[src/rtl/led_matrix_pkg.sv]
// Shared constants and types for the 8x8 LED matrix scan controller.
package led_matrix_pkg;

  localparam int unsigned NCOLS    = 8;
  localparam int unsigned NROWS    = 8;
  localparam int unsigned COL_W    = $clog2(NCOLS);
  localparam int unsigned BRIGHT_W = 4;
  localparam int unsigned NTICKS   = (1 << BRIGHT_W) - 1;
  localparam int unsigned FRAME_W  = NCOLS * NROWS;

  // Frame buffer: [col][row], bit 8c+r of the flat shift image.
  typedef logic [NCOLS-1:0][NROWS-1:0] frame_t;

  typedef enum logic [1:0] {
    IDLE  = 2'd0,
    BLANK = 2'd1,
    ON    = 2'd2,
    OFF   = 2'd3
  } scan_state_e;

endpackage

[src/rtl/sync_edge_detect.sv]
// Two-flop synchroniser for an asynchronous pin, with synced level and a
// single-cycle rising-edge pulse derived from a history flop.
module sync_edge_detect (
  input  logic clk,
  input  logic reset,
  input  logic i_pin,
  output logic o_level,
  output logic o_rise_c
);

  logic r_meta;
  logic r_sync;
  logic r_prev;

  always_ff @(posedge clk or posedge reset) begin
    if (reset) begin
      r_meta <= 1'b0;
      r_sync <= 1'b0;
      r_prev <= 1'b0;
    end else begin
      r_meta <= i_pin;
      r_sync <= r_meta;
      r_prev <= r_sync;
    end
  end

  assign o_level  = r_sync;
  assign o_rise_c = r_sync & ~r_prev;

endmodule

[src/rtl/led_scan_controller.sv]
// LED matrix scan controller: serial frame loader with double buffering and a
// column scanner with blanking and per-column PWM brightness.
module led_scan_controller
  import led_matrix_pkg::*;
#(
  parameter int unsigned PRESCALE     = 4,
  parameter int unsigned BLANK_CYCLES = 2
) (
  input  logic                clk,
  input  logic                reset,
  input  logic                din,
  input  logic                dclk,
  input  logic                strobe,
  input  logic                enable,
  input  logic [BRIGHT_W-1:0] brightness,
  output logic [NROWS-1:0]    row_out,
  output logic [NCOLS-1:0]    col_sel,
  output logic                frame_start,
  output logic                swap_pending
);

  localparam int unsigned CYC_MAX = (BLANK_CYCLES > PRESCALE) ? BLANK_CYCLES : PRESCALE;
  localparam int unsigned CYC_W   = (CYC_MAX > 1) ? $clog2(CYC_MAX) : 1;

  localparam logic [CYC_W-1:0]    BLANK_LAST = CYC_W'(BLANK_CYCLES - 1);
  localparam logic [CYC_W-1:0]    PRE_LAST   = CYC_W'(PRESCALE - 1);
  localparam logic [BRIGHT_W-1:0] TICK_LAST  = BRIGHT_W'(NTICKS - 1);
  localparam logic [COL_W-1:0]    COL_LAST   = COL_W'(NCOLS - 1);

  logic w_din_sync;
  logic w_din_rise_unused;
  logic w_dclk_level_unused;
  logic w_dclk_rise;
  logic w_strobe_level_unused;
  logic w_strobe_rise;

  sync_edge_detect u_sync_din (
    .clk      (clk),
    .reset    (reset),
    .i_pin    (din),
    .o_level  (w_din_sync),
    .o_rise_c (w_din_rise_unused)
  );

  sync_edge_detect u_sync_dclk (
    .clk      (clk),
    .reset    (reset),
    .i_pin    (dclk),
    .o_level  (w_dclk_level_unused),
    .o_rise_c (w_dclk_rise)
  );

  sync_edge_detect u_sync_strobe (
    .clk      (clk),
    .reset    (reset),
    .i_pin    (strobe),
    .o_level  (w_strobe_level_unused),
    .o_rise_c (w_strobe_rise)
  );

  logic [FRAME_W-1:0] r_shift;
  frame_t             r_staging;
  frame_t             r_display;
  logic               r_pend;

  scan_state_e         r_state;
  logic [COL_W-1:0]    r_col;
  logic [CYC_W-1:0]    r_cyc;
  logic [BRIGHT_W-1:0] r_tick;
  logic [BRIGHT_W-1:0] r_bright_l;
  logic [NROWS-1:0]    r_row_out;
  logic [NCOLS-1:0]    r_col_sel;
  logic                r_frame_start;

  scan_state_e         w_state_nxt;
  logic [COL_W-1:0]    w_col_nxt;
  logic [CYC_W-1:0]    w_cyc_nxt;
  logic [BRIGHT_W-1:0] w_tick_nxt;
  logic [BRIGHT_W-1:0] w_bright_nxt;
  logic [NROWS-1:0]    w_row_out_nxt;
  logic [NCOLS-1:0]    w_col_sel_nxt;
  logic                w_frame_start_nxt;
  logic                w_swap;

  // Load path: shift, stage on strobe, swap into display at frame start.
  // A strobe in the swap cycle stages new data after the old staging is taken.
  always_ff @(posedge clk or posedge reset) begin
    if (reset) begin
      r_shift   <= '0;
      r_staging <= '0;
      r_display <= '0;
      r_pend    <= 1'b0;
    end else begin
      if (w_dclk_rise) begin
        r_shift <= {r_shift[FRAME_W-2:0], w_din_sync};
      end
      if (w_swap) begin
        r_display <= r_staging;
      end
      if (w_strobe_rise) begin
        r_staging <= r_shift;
        r_pend    <= 1'b1;
      end else if (w_swap) begin
        r_pend <= 1'b0;
      end
    end
  end

  always_ff @(posedge clk or posedge reset) begin
    if (reset) begin
      r_state       <= IDLE;
      r_col         <= '0;
      r_cyc         <= '0;
      r_tick        <= '0;
      r_bright_l    <= '0;
      r_row_out     <= '0;
      r_col_sel     <= '0;
      r_frame_start <= 1'b0;
    end else begin
      r_state       <= w_state_nxt;
      r_col         <= w_col_nxt;
      r_cyc         <= w_cyc_nxt;
      r_tick        <= w_tick_nxt;
      r_bright_l    <= w_bright_nxt;
      r_row_out     <= w_row_out_nxt;
      r_col_sel     <= w_col_sel_nxt;
      r_frame_start <= w_frame_start_nxt;
    end
  end

  // Scan sequencing; outputs are computed from the next state so they register
  // in the same cycle the state changes.
  always_comb begin
    w_state_nxt       = r_state;
    w_col_nxt         = r_col;
    w_cyc_nxt         = r_cyc;
    w_tick_nxt        = r_tick;
    w_bright_nxt      = r_bright_l;
    w_frame_start_nxt = 1'b0;
    w_swap            = 1'b0;
    w_row_out_nxt     = '0;
    w_col_sel_nxt     = '0;

    unique case (r_state)
      IDLE: begin
        if (enable) begin
          w_state_nxt       = BLANK;
          w_col_nxt         = '0;
          w_cyc_nxt         = '0;
          w_tick_nxt        = '0;
          w_bright_nxt      = brightness;
          w_frame_start_nxt = 1'b1;
          w_swap            = r_pend;
        end
      end
      BLANK: begin
        if (r_cyc == BLANK_LAST) begin
          w_cyc_nxt   = '0;
          w_tick_nxt  = '0;
          w_state_nxt = (r_bright_l != '0) ? ON : OFF;
        end else begin
          w_cyc_nxt = r_cyc + CYC_W'(1);
        end
      end
      ON, OFF: begin
        // Ticks run 0..14 across ON then OFF; the last tick always ends the column.
        if (r_cyc == PRE_LAST) begin
          w_cyc_nxt = '0;
          if (r_tick == TICK_LAST) begin
            w_state_nxt = BLANK;
            w_tick_nxt  = '0;
            if (r_col == COL_LAST) begin
              w_col_nxt         = '0;
              w_bright_nxt      = brightness;
              w_frame_start_nxt = 1'b1;
              w_swap            = r_pend;
            end else begin
              w_col_nxt = r_col + COL_W'(1);
            end
          end else begin
            w_tick_nxt  = r_tick + BRIGHT_W'(1);
            w_state_nxt = (w_tick_nxt < r_bright_l) ? ON : OFF;
          end
        end else begin
          w_cyc_nxt = r_cyc + CYC_W'(1);
        end
      end
      default: w_state_nxt = IDLE;
    endcase

    if (!enable) begin
      w_state_nxt       = IDLE;
      w_col_nxt         = '0;
      w_cyc_nxt         = '0;
      w_tick_nxt        = '0;
      w_frame_start_nxt = 1'b0;
      w_swap            = 1'b0;
    end

    if (w_state_nxt == ON) begin
      w_row_out_nxt = r_display[w_col_nxt];
      w_col_sel_nxt = NCOLS'(1) << w_col_nxt;
    end
  end

  assign row_out      = r_row_out;
  assign col_sel      = r_col_sel;
  assign frame_start  = r_frame_start;
  assign swap_pending = r_pend;

endmodule

[config.mk]
export PLATFORM = ihp-sg13g2
export DESIGN_NAME = led_scan_controller
export DESIGN_NICKNAME = d
export VERILOG_FILES = /design/src/rtl/led_matrix_pkg.sv /design/src/rtl/sync_edge_detect.sv /design/src/rtl/led_scan_controller.sv
export SDC_FILE = /design/constraint.sdc
export NUM_CORES = 1
export LEC_CHECK = 0
export ABC_AREA = 1
export BUFFER_PORTS_ARGS = -buffer_cell sg13g2_buf_1
export CAP_MARGIN = 10
export CORE_MARGIN = 20
export CORE_UTILIZATION = 50
export DETAILED_ROUTE_END_ITERATION = 7
export PLACE_DENSITY = 0.67
export SYNTH_ARGS = -nofsm -noshare
export SYNTH_HDL_FRONTEND = slang
export SYNTH_HIERARCHICAL = 1
export SYNTH_SLANG_ARGS = --single-unit
[constraint.sdc]
create_clock -name clk -period 5 [get_ports clk]
set_input_delay 0.5 -clock clk [delete_from_list [all_inputs] [get_ports clk]]
set_output_delay 0.5 -clock clk [all_outputs]
set_load 0.03 [all_outputs]
==> results of run 1 <==
==> path summary, 6_finish.rpt <==
kind | to | from
worst max register to register | r_display[17] | r_cyc[0]
worst min-delay path | u_sync_din/o_level | u_sync_din/r_meta
worst max-delay path | r_display[17] | r_cyc[0]
worst min register to register | u_sync_din/o_level | u_sync_din/r_meta
max in group asynchronous | r_bright_l[1] | reset
min in group asynchronous | u_sync_din/r_meta | reset
==> flip-flops by register name, indices dropped and copies added (netlist names) <==
signal,count
u_sync_dclk/r_meta,1
r_tick,4
row_out,8
col_sel,8
r_bright_l,4
r_staging,64
u_sync_dclk/o_level,1
frame_start,1
r_state,2
u_sync_strobe/r_meta,1
r_display,64
u_sync_strobe/o_level,1
r_cyc,2
swap_pending,1
u_sync_din/r_meta,1
u_sync_strobe/r_prev,1
r_col,3
u_sync_din/o_level,1
u_sync_dclk/r_prev,1
r_shift,64
==> report_power, final <==
group | internal, mW | switching, mW
clock network | 1.09 | 0.533
logic | 0.309 | 0.408
registers | 3.40 | 0.224
==> through the flow <==
stage	hold WS, ns	area (sq um)	util	setup slack [ns]
after floorplan	0.184	18100	-	0.484
after global placement	0.184	18200	0.518	2.91
after detailed placement	0.184	18200	0.518	2.88
after CTS	0.191	19900	0.566	2.89
after global routing	0.195	19900	0.566	2.70
final	0.191	19900	0.566	2.86
==> per-layer routing <==
layer | vias to the layer above | wire (um) | global-route usage
Metal1 | 3442 | - | -
Metal2 | 2800 | 13000 | 0.155
Metal3 | 62 | 11700 | 0.106
Metal4 | 0 | 599 | 0.000571
Metal5 | - | 0 | 0
==> cells in the final DEF, fill, tap and decap left out <==
cell type / count
buf_16: 33
o21ai_1: 82
dfrbpq_1: 233
nand2_1: 157
nor2b_1: 19
nand2b_1: 2
inv_1: 95
nand2_2: 6
nand4_1: 2
nor2_1: 92
inv_2: 5
nand3_1: 30
mux2_1: 48
a22oi_1: 2
a21o_1: 2
buf_8: 9
buf_1: 123
nor2_2: 8
inv_4: 2
xnor2_1: 1
nor2b_2: 2
a21oi_2: 50
a21oi_1: 43
nor3_1: 10
==> worst max-delay path: cells and delay by family (launching register included) <==
family	cells	cell delay, ns
buffers and inverters	5	0.93
AO/OA/AOI/OAI	1	0.04
flip-flops	1	0.22
AND/OR/NAND/NOR	8	0.81
==> final cells by class <==
type / count / area, sq um / share of cell area
Clock buffer: 42 / 1710 / 0.0857
Clock inverter: 1 / 5.44 / 0.000273
Inverter: 101 / 570 / 0.0286
Multi-Input combinational cell: 556 / 5350 / 0.268
Sequential cell: 233 / 11400 / 0.572
Timing Repair Buffer: 123 / 893 / 0.0448
==> results.txt, run 1 <==
- For this configuration, the core starts out at a cell density of 0.515.
- Headroom to the max-slew limit: 0.854
- CP max stage delay: 0.24 ns
* DP Cell Count: a little over 1,000
- Drt via density: 5.97
- Number of clock sinks: around 230
- For this floorplan the total number of well-tap instances is 0.
- WHS Path Cells: 0
* DR DRC count: 0
- CP arrival: between 2 and 2.5 ns
- The finished layout holds 1,056 standard cells, fillers aside.
- Post-synthesis average cell area: 19.3 sq um
- Logic depth of the worst register-to-register path: 14
- Worst EP required: 5.16 ns
* Worst setup EP type: register
- Number of detailed-route iterations in the first pass: 4
- Traced cell by cell, the critical path runs through nand2_2 -> nor2b_2 -> nand4_1 -> inv_2 -> nand2_2 -> nand2_2 -> nand2_2 -> nor2b_2 -> buf_1 -> buf_1 -> buf_1 -> buf_1 -> nand2_1 -> o21ai_1.
- The detailed router finished its first iteration with 307 violations.
* Total Routed Length: about 25,000 um
- The number of antenna violations at the first check in global routing was 0.
* Max Buffers Root-to-Sink: 3
- Count of pins over their slew limit: 0
- Number of global-route vias before repair: approximately 6,700
- Critical path class: reg2reg
- Final hold violation count: 0
* CORE AREA: 35,200 sq um
* Total global routing overflow: 0
* Overall fraction of global-route tracks in use: 0.0643
* Maximum level of the CTS H-tree: 3
* Slowest library cell on the worst path: buf_1
- Clock input transition at the sequential cells of the worst setup and hold paths: 0.03 ns
- Share of post-route cells with drive strength above 1: 0.109
* Area delta synth->final: 9.94%
- Die Wd: 230 um
- The setup check on the worst reg-to-reg path leaves a slack of between 2 and 3 ns.
- The worst path needs about 2.1 ns of the cycle, external delays included.
- The final layout contains between 1,000 and 1,500 nets.
- Synthesized instance count: between 900 and 1,000
* Post-cts repair resize count: 0
- Port buffer count: 27
* Peak VDD IR: just under 0.01 V
- Number of nets produced by synthesis: 949
* Overall die height: 230 um
- The tool flagged a number of max-cap violations equal to 0.
- TritonCTS built the clock tree.
- The first global-routing pass estimated between 40,000 and 50,000 um of wire.
* TritonCTS buffer count: 39
- Number of hold-repair buffers added at the cts stage: 0
- Dividing the final minimum period by the clock period gives 0.428.
- Clock tree root driver cell: buf_8
* Critical Path Source Type: register
- The run finished with clean final reports.
- Dividing total power by cell area gives a power density of around 300 nW/um^2.
* Fill cell total of the finished layout: 1,791
* Setup tns final: 0 ns
* Final Skew: roughly 0.0075 ns
- Maximum frequency from static timing analysis: between 400 and 500 MHz
- Synthesized area: between 15,000 and 20,000 sq um
- Post-detailed-placement half-perimeter wirelength: 18,700 um
* Maximum number of pins on one net before global-route repair: 9
- Setup repair after global routing left no endpoint under its margin.
* Placer's final routability congestion estimate: between 0.5 and 0.6
- Pins over their fanout limit: 0
- Leakage power: 1090 nW
- Pwr Total: 5.96 mW
- Of all nets on the critical path, the largest fanout is 8.
* Drt wl/cell: between 20 and 25 um
- Top Ports: 28
* Worst hold path type: reg2reg
* Die Outline Area: roughly 53,000 sq um
- Number of antenna-violating nets in the routed design: 0
* Inserted Diodes: 0
- Post-CTS Setup Inserts: 0
* Vias after detailed routing: approximately 6,300
* Clock latency on the worst-skew pair: 0.29 ns
- For the pin with the worst max-slew slack, the measured transition is between 0.3 and 0.4 ns.
- Final number of setup-violating endpoints: 0
- Number of placement rows: slightly below 50
- During synthesis, Yosys emitted a total of 6 warnings.
Power figures use the tool's default switching activity.
==> run 2: changes to the inputs <==
PLACE_DENSITY = 0.7   (was 0.67)
clock period = 1.9 ns   (was 5 ns; I/O delays follow)
==> run 2 against run 1 <==
Against the previous run:
- worst setup slack got worse by 2.7 ns
- clock power rose to 2.6 times the previous value
- count of clock-buffer cells in the layout did not move
- hold slack got worse by 0.12 ns
- via count is 3.4% higher
- sequential power grew to 2.6 times the previous value
- sequential share of layout area shrank 1.0 points
- core utilization up 1.0 points
- combinational power grew to 2.7 times the previous value
==> results.txt, run 2 (same netlist as run 1, synthesis figures left out) <==
* Overall die height: 230 um (unchanged)
- Number of detailed-route iterations in the first pass: 4 (unchanged)
- Share of post-route cells with drive strength above 1: 0.125 (was 0.109)
- The initial DRC count came to 237 (was 307).
- Count of pins over their slew limit: 0 (unchanged)
- The number of clock buffers inserted by TritonCTS was 39 (unchanged).
- The cell at the root of the clock tree is buf_8 (unchanged).
- The internal power summed over all cells was 12.7 mW (was 4.79 mW).
- The switching power as a share of total power was 0.198 (was 0.195).
- The part of the power in combinational logic is 0.125 (was 0.120).
* Total Routed Length: 26,200 um (was 25,400 um)
* Post-layout util: 0.577 (was 0.566)
- The end of the worst register-to-register path is r_display[57] (was r_display[17]).
- Max-capacitance violation count: 0 (unchanged)
- Post-route insts no fill: 1,085 (was 1,056)
- The total global-route track usage is 0.0668 (was 0.0643).
- The number of vias per cell after detailed routing is 6.01 (was 5.97).
- Number of antenna-violating nets in the routed design: 0 (unchanged)
- The total global routing overflow was 0 (unchanged).
* Flip-flop and latch area: 11,400 sq um (unchanged)
- The number of diodes added for antenna fixing is 0 (unchanged).
* CTS tree: built (unchanged)
- The H-tree depth came to 3 (unchanged).
* DP Cell Count: 1,039 (was 1,013)
* Most common library cell in the layout ignoring fill and taps: dfrbpq_1 (unchanged)
- The maximum VDD drop came to 0.0119 V (was 0.00976 V).
- Hold WS: 0.0753 ns (was 0.191 ns)
- Die Outline Area: 53,100 sq um (unchanged)
* Biggest fanout along the worst timing path: 7 (was 8)
- The normalized max-slew margin was 0.865 (was 0.854).
- The worst setup slack for register-to-register paths is 0.20 ns (was 2.86 ns).
- The number of cells on the worst reg-to-reg path is 12 (was 14).
- The Metal4 wire length is 386 um (was 599 um).
- The filler cell count was 1,773 (was 1,791).
- Critical Path Source Type: register (unchanged)
* Final Skew: 0.00652 ns (was 0.00748 ns)
- Setup repair after global routing missed its margin: false (unchanged)
- The number of clock sinks seen by CTS came to 233 (unchanged).
- Pwr Total: 15.8 mW (was 5.96 mW)
- The critical path data arrival time was 1.87 ns (was 2.30 ns).
* Area taken by multi-input logic gates: 5350 sq um (unchanged)
* Sum of routed wire segments on Metal2: 13,900 um (was 13,000 um)
- The length of routed Metal3 wiring came to 12,000 um (was 11,700 um).
- The maximum number of buffers from clock root to sink was 3 (unchanged).
- First-pass GRT wire length: 43,000 um (was 41,900 um)
- Crit share post-route: 0.895 (was 0.428)
- Net total in the final layout: 1,093 (was 1,064)
- Net switching component of the power: 3.12 mW (was 1.17 mW)
- Post-detailed-placement half-perimeter wirelength: 19,800 um (was 18,700 um)
* HP Start: brightness[1] (was u_sync_din/r_meta)
* Port buffer count: 27 (unchanged)
- The kind of path behind the tightest hold check is in2reg (was reg2reg).
* Final number of setup-violating endpoints: 0 (unchanged)
- Most frequent cells in the layout: dfrbpq_1, nand2_1, buf_1 (unchanged)
* Source of the critical timing path: r_cyc[0] (unchanged)
* Die Wd: 230 um (unchanged)
- Top Ports: 28 (unchanged)
- The timing endpoint of the critical path was r_display[57] (was r_display[17]).
- Area delta synth->final: 11.9% (was 9.94%)
- The total core area was 35,200 sq um (unchanged).
- Final worst slack: 0.199 ns (was 2.86 ns)
* Worst EP required: 2.07 ns (was 5.16 ns)
* Maximum number of pins on one net before global-route repair: 9 (unchanged)
* Leakage power: 1080 nW (was 1090 nW)
- The clock period minus final worst setup slack was 1.70 ns (was 2.14 ns).
- Vias after detailed routing: 6,520 (was 6,304)
- Effective utilization at floorplan: 0.515 (unchanged)
* Final hold violation count: 0 (unchanged)
* Outcome: finished, final reports clean (unchanged)
* Clock input transition at the sequential cells of the worst setup and hold paths: 0.03 ns (about the same)
- The part of the total power dissipated in sequential elements is 0.605 (was 0.607).
* Setup tns final: 0 ns (unchanged)
- Total non-filler cell area in the finished layout: 20,300 sq um (was 19,900 sq um)
* DR DRC count: 0 (unchanged)
- The power per cell area is 778 nW/um^2 (was 299 nW/um^2).
* Slew at the pin closest to its max-slew limit: 0.338 ns (was 0.366 ns)
* Number of placement rows: 49 (unchanged)
* Launching point of the worst reg2reg path: r_cyc[0] (unchanged)
* Worst setup EP type: register (unchanged)
- Maximum frequency from static timing analysis: 588 MHz (was 467 MHz)
- Pins over their fanout limit: 0 (unchanged)
* Post-place instance area: 18,500 sq um (was 18,200 sq um)
- Placer's final routability congestion estimate: 0.507 (was 0.503)
* Clock latency on the worst-skew pair: 0.29 ns (about the same)
- The number of antenna violations at the first check in global routing is 0 (unchanged).
* DP Worst Slack: 0.237 ns (was 2.88 ns)
- The well tap count was 0 (unchanged).
- Drt wl/cell: 24.2 um (was 24.0 um)
- The clock share of power is 0.270 (was 0.272).
- Largest registers in the final layout: r_display: 64 flops, r_shift: 64 flops, r_staging: 64 flops (unchanged).
- Critical path class: reg2reg (unchanged)
- Number of global-route vias before repair: 6,841 (was 6,685)
## run 2: cell types whose count changed in the layout (fill, tap and decap cells not counted), sizes merged
cell / before / now
dlygate4sd3: 0 / 3
buf: 165 / 191
## run 2: cell type report
cell class | instances | area share
clock inverter | 1 | 0.000268
inverter | 101 | 0.0283
multi-input combinational | 556 | 0.264
clock buffer | 42 | 0.0842
timing repair buffer | 152 | 0.0611
sequential | 233 | 0.562
## run 2: routing by layer
metal / vias up / share of wire / global-route usage
Metal5: - / 0.00019 / 0
Metal3: 68 / 0.46 / 0.111
Metal4: 2 / 0.015 / 0.00106
Metal2: 2939 / 0.53 / 0.160
Metal1: 3511 / - / -
## run 2: power groups by stage
stage / combinational (mW) / clock (mW) / sequential, mW
4_1_cts: 2.00 / 4.30 / 9.58
3_5_place_dp: 1.97 / 0 / 9.62
6_report: 1.97 / 4.26 / 9.55
5_1_grt: 2.24 / 4.48 / 9.70
2_1_floorplan: 1.63 / 0 / 9.42
3_3_place_gp: 1.91 / 0 / 9.60
## run 2: worst min-delay path by stage
stage / end / slack (ns) / cells after the start
2_1_floorplan: u_sync_dclk/o_level / 0.18 / 0
5_1_grt: r_bright_l[2] / 0.05 / 3
3_3_place_gp: u_sync_strobe/o_level / 0.18 / 0
3_5_place_dp: u_sync_strobe/o_level / 0.18 / 0
4_1_cts: r_bright_l[2] / 0.05 / 3
6_report: r_bright_l[1] / 0.08 / 3
## run 2: worst max-delay path, cell delays in order, from the launching register on
cell	delay [ns]
dfrbpq_1	0.22
nand2_2	0.10
nor2b_2	0.09
nand4_1	0.19
inv_2	0.08
nand2_2	0.07
nand2_2	0.04
nand2_2	0.07
nor2b_2	0.25
buf_8	0.16
buf_1	0.17
nor2_1	0.07
a21oi_2	0.06
## run 2: what timing repair did
action	CTS	global route
endpoints found under the hold margin	3	0
hold buffers	3	0
setup buffers	0	0
resized for setup	0	0
==> run 3: changes to the inputs <==
CORE_UTILIZATION = 41   (was 50)
PLACE_DENSITY = 0.59   (was 0.7)
SYNTH_HIERARCHICAL = default   (was 1)
==> run 3 against run 2 <==
Against the previous run:
- sequential power shrank 24%
- via count shrank 3.3%
- synthesized cell count shrank 2.6%
- cell count shrank 2.8%
- routed wire length grew 2.8%
- combinational power shrank 54%
- critical endpoint is now r_display[20]
- highest routed layer is now Metal4
==> results.txt, run 3 <==
- The number of standard cells after synthesis is 915 (was 939).
- The total area of multi-input combinational cells is 5080 sq um (was 5350 sq um).
- TAP cells: 0 (unchanged)
- Setup tns final: 0 ns (unchanged)
* Max Buffers Root-to-Sink: 3 (unchanged)
- The clock period minus final worst setup slack is 1.71 ns (was 1.70 ns).
- Post-synth top area share: 0.649
- The critical path capture point type is a register (unchanged).
- In this run, distinct cell masters in the synthesized netlist total 26.
- Top Ports: 28 (unchanged)
* Library cell with the highest instance count after synthesis: dfrbpq_1
- The initial core utilization came to 0.416 (was 0.515).
* Overall fraction of global-route tracks in use: 0.0597 (was 0.0668)
- The detailed-route via count was 6,308 (was 6,520).
- Leading area contributor after synthesis: dfrbpq_1
* Port buffer count: 27 (unchanged)
- Headroom to the max-slew limit: 0.860 (was 0.865)
- Share of total power consumed by net switching: 0.166 (was 0.198)
* Power density normalized to cell area: 627 nW/um^2 (was 778 nW/um^2)
- Synth top area cells: dfrbpq_1, nand2_1, o21ai_1
* CTS tree: built (unchanged)
- Number of nets produced by synthesis: 925 (was 949)
- Register-to-register setup slack: 0.19 ns (was 0.20 ns)
- Overall die height: 247 um (was 230 um)
- The sum of net half-perimeters after detailed placement was 20,400 um (was 19,800 um).
- After synthesis the netlist holds a flip-flop and latch count of between 200 and 250.
- Largest registers in the final layout: r_display: 64 flops, r_shift: 64 flops, r_staging: 64 flops (unchanged).
- Count of pins over their slew limit: 0 (unchanged)
- Among all flip-flop cells after synthesis, the most frequent one is dfrbpq_1.
- The final worst-path cycle share came to 0.900 (was 0.895).
* Total global routing overflow: 0 (unchanged)
* Post-synthesis average cell area: 19.2 sq um (was 19.3 sq um)
* Register area share after synthesis: 0.649
- The internal power summed over all cells came to 10.4 mW (was 12.7 mW).
* Synthesized area: 17,600 sq um (was 18,100 sq um)
* Number of global-route vias before repair: 6,774 (was 6,841)
- The cell leakage power came to 1520 nW (was 1080 nW).
- Number of detailed-route iterations in the first pass: 4 (unchanged)
- Slew at the pin closest to its max-slew limit: 0.350 ns (was 0.338 ns)
* Fill cell total of the finished layout: 2,376 (was 1,773)
- Number of placement rows: 54 (was 49)
- The per-cell routed wire length is 25.6 um (was 24.2 um).
- The final worst hold slack is 0.0640 ns (was 0.0753 ns).
* Final number of setup-violating endpoints: 0 (unchanged)
* Final hold violation count: 0 (unchanged)
- The fmax is 585 MHz (was 588 MHz).
- The wire length of the first global-routing pass is 43,400 um (was 43,000 um).
- Outcome: finished, final reports clean (unchanged).
- The reported max-cap violation count is 0 (unchanged).
- Yosys synthesis warning count: 1 (was 6)
- The worst clock skew came to 0.00611 ns (was 0.00652 ns).
* Top post-synthesis cells by count: dfrbpq_1, nand2_1, o21ai_1, inv_1, mux2_1
* Number of clock sinks: 233 (unchanged)
- The clock share of power came to 0.344 (was 0.270).
- The count of hold buffers inserted by post-cts repair is 3 (unchanged).
* Setup repair after global routing missed its margin: false (unchanged)
* Die Wd: 247 um (was 230 um)
- Flip-flop and latch area: 11,400 sq um (unchanged)
- The kind of path behind the tightest hold check was in2reg (unchanged).
- The initial DRC count was 224 (was 237).
* Area delta synth->final: 13.2% (was 11.9%)
- The most common library cell in the layout ignoring fill and taps is dfrbpq_1 (unchanged).
- Most frequent cells in the layout: dfrbpq_1, nand2_1, o21ai_1 (was dfrbpq_1, nand2_1, buf_1)
- Total Routed Length: 27,000 um (was 26,200 um)
- The critical setup path kind was reg2reg (unchanged).
* Net total in the final layout: 1,063 (was 1,093)
* Clock input transition at the sequential cells of the worst setup and hold paths: 0.03 ns (about the same)
* Post-cts repair resize count: 0 (unchanged)
- The critical path data arrival time is 1.88 ns (was 1.87 ns).
* DR DRC count: 0 (unchanged)
- The kind of launch point of the worst setup path was a register (unchanged).
* Maximum number of pins on one net before global-route repair: 9 (unchanged)
* CORE AREA: 42,200 sq um (was 35,200 sq um)
- The final RePlAce weighted congestion is 0.472 (was 0.507).
- Pins over their fanout limit: 0 (unchanged)
* Combinational fraction of design power: 0.072 (was 0.125)
- Clock tree root driver cell: buf_8 (unchanged)
- The part of the total power dissipated in sequential elements is 0.584 (was 0.605).
* Worst EP required: 2.07 ns (about the same)
* Maximum level of the CTS H-tree: 3 (unchanged)
- Biggest fanout along the worst timing path: 8 (was 7)
- Net switching component of the power: 2.07 mW (was 3.12 mW)
* Share of post-route cells with drive strength above 1: 0.0730 (was 0.125)
- The number of vias per cell after detailed routing is 5.98 (was 6.01).
- The maximum VDD drop is 0.0121 V (was 0.0119 V).
* Inserted Diodes: 0 (unchanged)
- The total die area was 61,100 sq um (was 53,100 sq um).
* Clock latency on the worst-skew pair: 0.29 ns (about the same)
* Post-CTS Setup Inserts: 0 (unchanged)
- The number of antenna-violating nets in the routed design was 0 (unchanged).
- The number of antenna violations at the first check in global routing came to 0 (unchanged).
* TritonCTS buffer count: 39 (unchanged)
run 3: power groups by stage:
stage | Sequential, mW | Combinational, mW | Clock (mW)
2_1_floorplan | 7.33 | 0.713 | 0
3_3_place_gp | 7.34 | 0.894 | 0
3_5_place_dp | 7.34 | 0.907 | 0
4_1_cts | 7.29 | 0.911 | 4.35
5_1_grt | 7.31 | 1.01 | 4.52
6_report | 7.28 | 0.900 | 4.29
run 3: kinds of logic after synthesis:
family / Yosys count / share of synthesized area
and+or+nand+nor: 309 / 0.138
xor gates and xnor gates: 2 / 0.00165
DFF: 233 / 0.649
muxes: 60 / 0.0619
buffers and inverters: 143 / 0.0620
AOI/OAI and AO/OA: 168 / 0.0874
run 3: final timing paths:
check                                          start                    end  cells after the start
max in group asynchronous                      reset             row_out[1]                      6
worst min-delay path                   brightness[2]          r_bright_l[2]                      3
worst max-delay path                       r_tick[0]          r_display[20]                     11
worst max register to register             r_tick[0]          r_display[20]                     11
min in group asynchronous                      reset            r_shift[15]                      2
worst min register to register  u_sync_strobe.r_meta  u_sync_strobe.o_level                      0
run 3: per-layer routing:
metal / vias to the layer above / global-route usage / wire length, um
Metal3: 57 / 0.103 / 12900
Metal4: 0 / 0 / 288
Metal2: 2815 / 0.140 / 13800
Metal1: 3436 / - / -
Metal5: - / 0 / 0
run 3: area by class of cell:
type,instances,share of cell area
Clock buffer,42,0.0858
Clock inverter,1,0.000273
Inverter,94,0.0263
Multi-Input combinational cell,539,0.255
Sequential cell,233,0.573
Timing Repair Buffer,146,0.0590
run 3: worst max-delay path, stage by stage (launching register included):
cell	delay [ns]
dfrbpq_1	0.21
inv_2	0.06
nand2_2	0.06
nor2_2	0.09
nand4_1	0.19
nand2b_1	0.16
nand2_1	0.06
nand2_2	0.06
nor2_2	0.20
buf_8	0.15
buf_2	0.15
mux2_1	0.19
run 3: metrics by stage:
| stage | setup slack [ns] | area, sq um | power, mW | utilization | cells |
|---|---|---|---|---|---|
| 2_1_floorplan | 0.477 | 17600 | 8.04 | - | 915 |
| 3_3_place_gp | 0.232 | 18100 | 8.24 | 0.430 | 1009 |
| 3_5_place_dp | 0.168 | 18100 | 8.25 | 0.430 | 1009 |
| 4_1_cts | 0.184 | 19900 | 12.5 | 0.471 | 1055 |
| 5_1_grt | 0.0260 | 19900 | 12.8 | 0.471 | 1055 |
| 6_report | 0.190 | 19900 | 12.5 | 0.471 | 1055 |
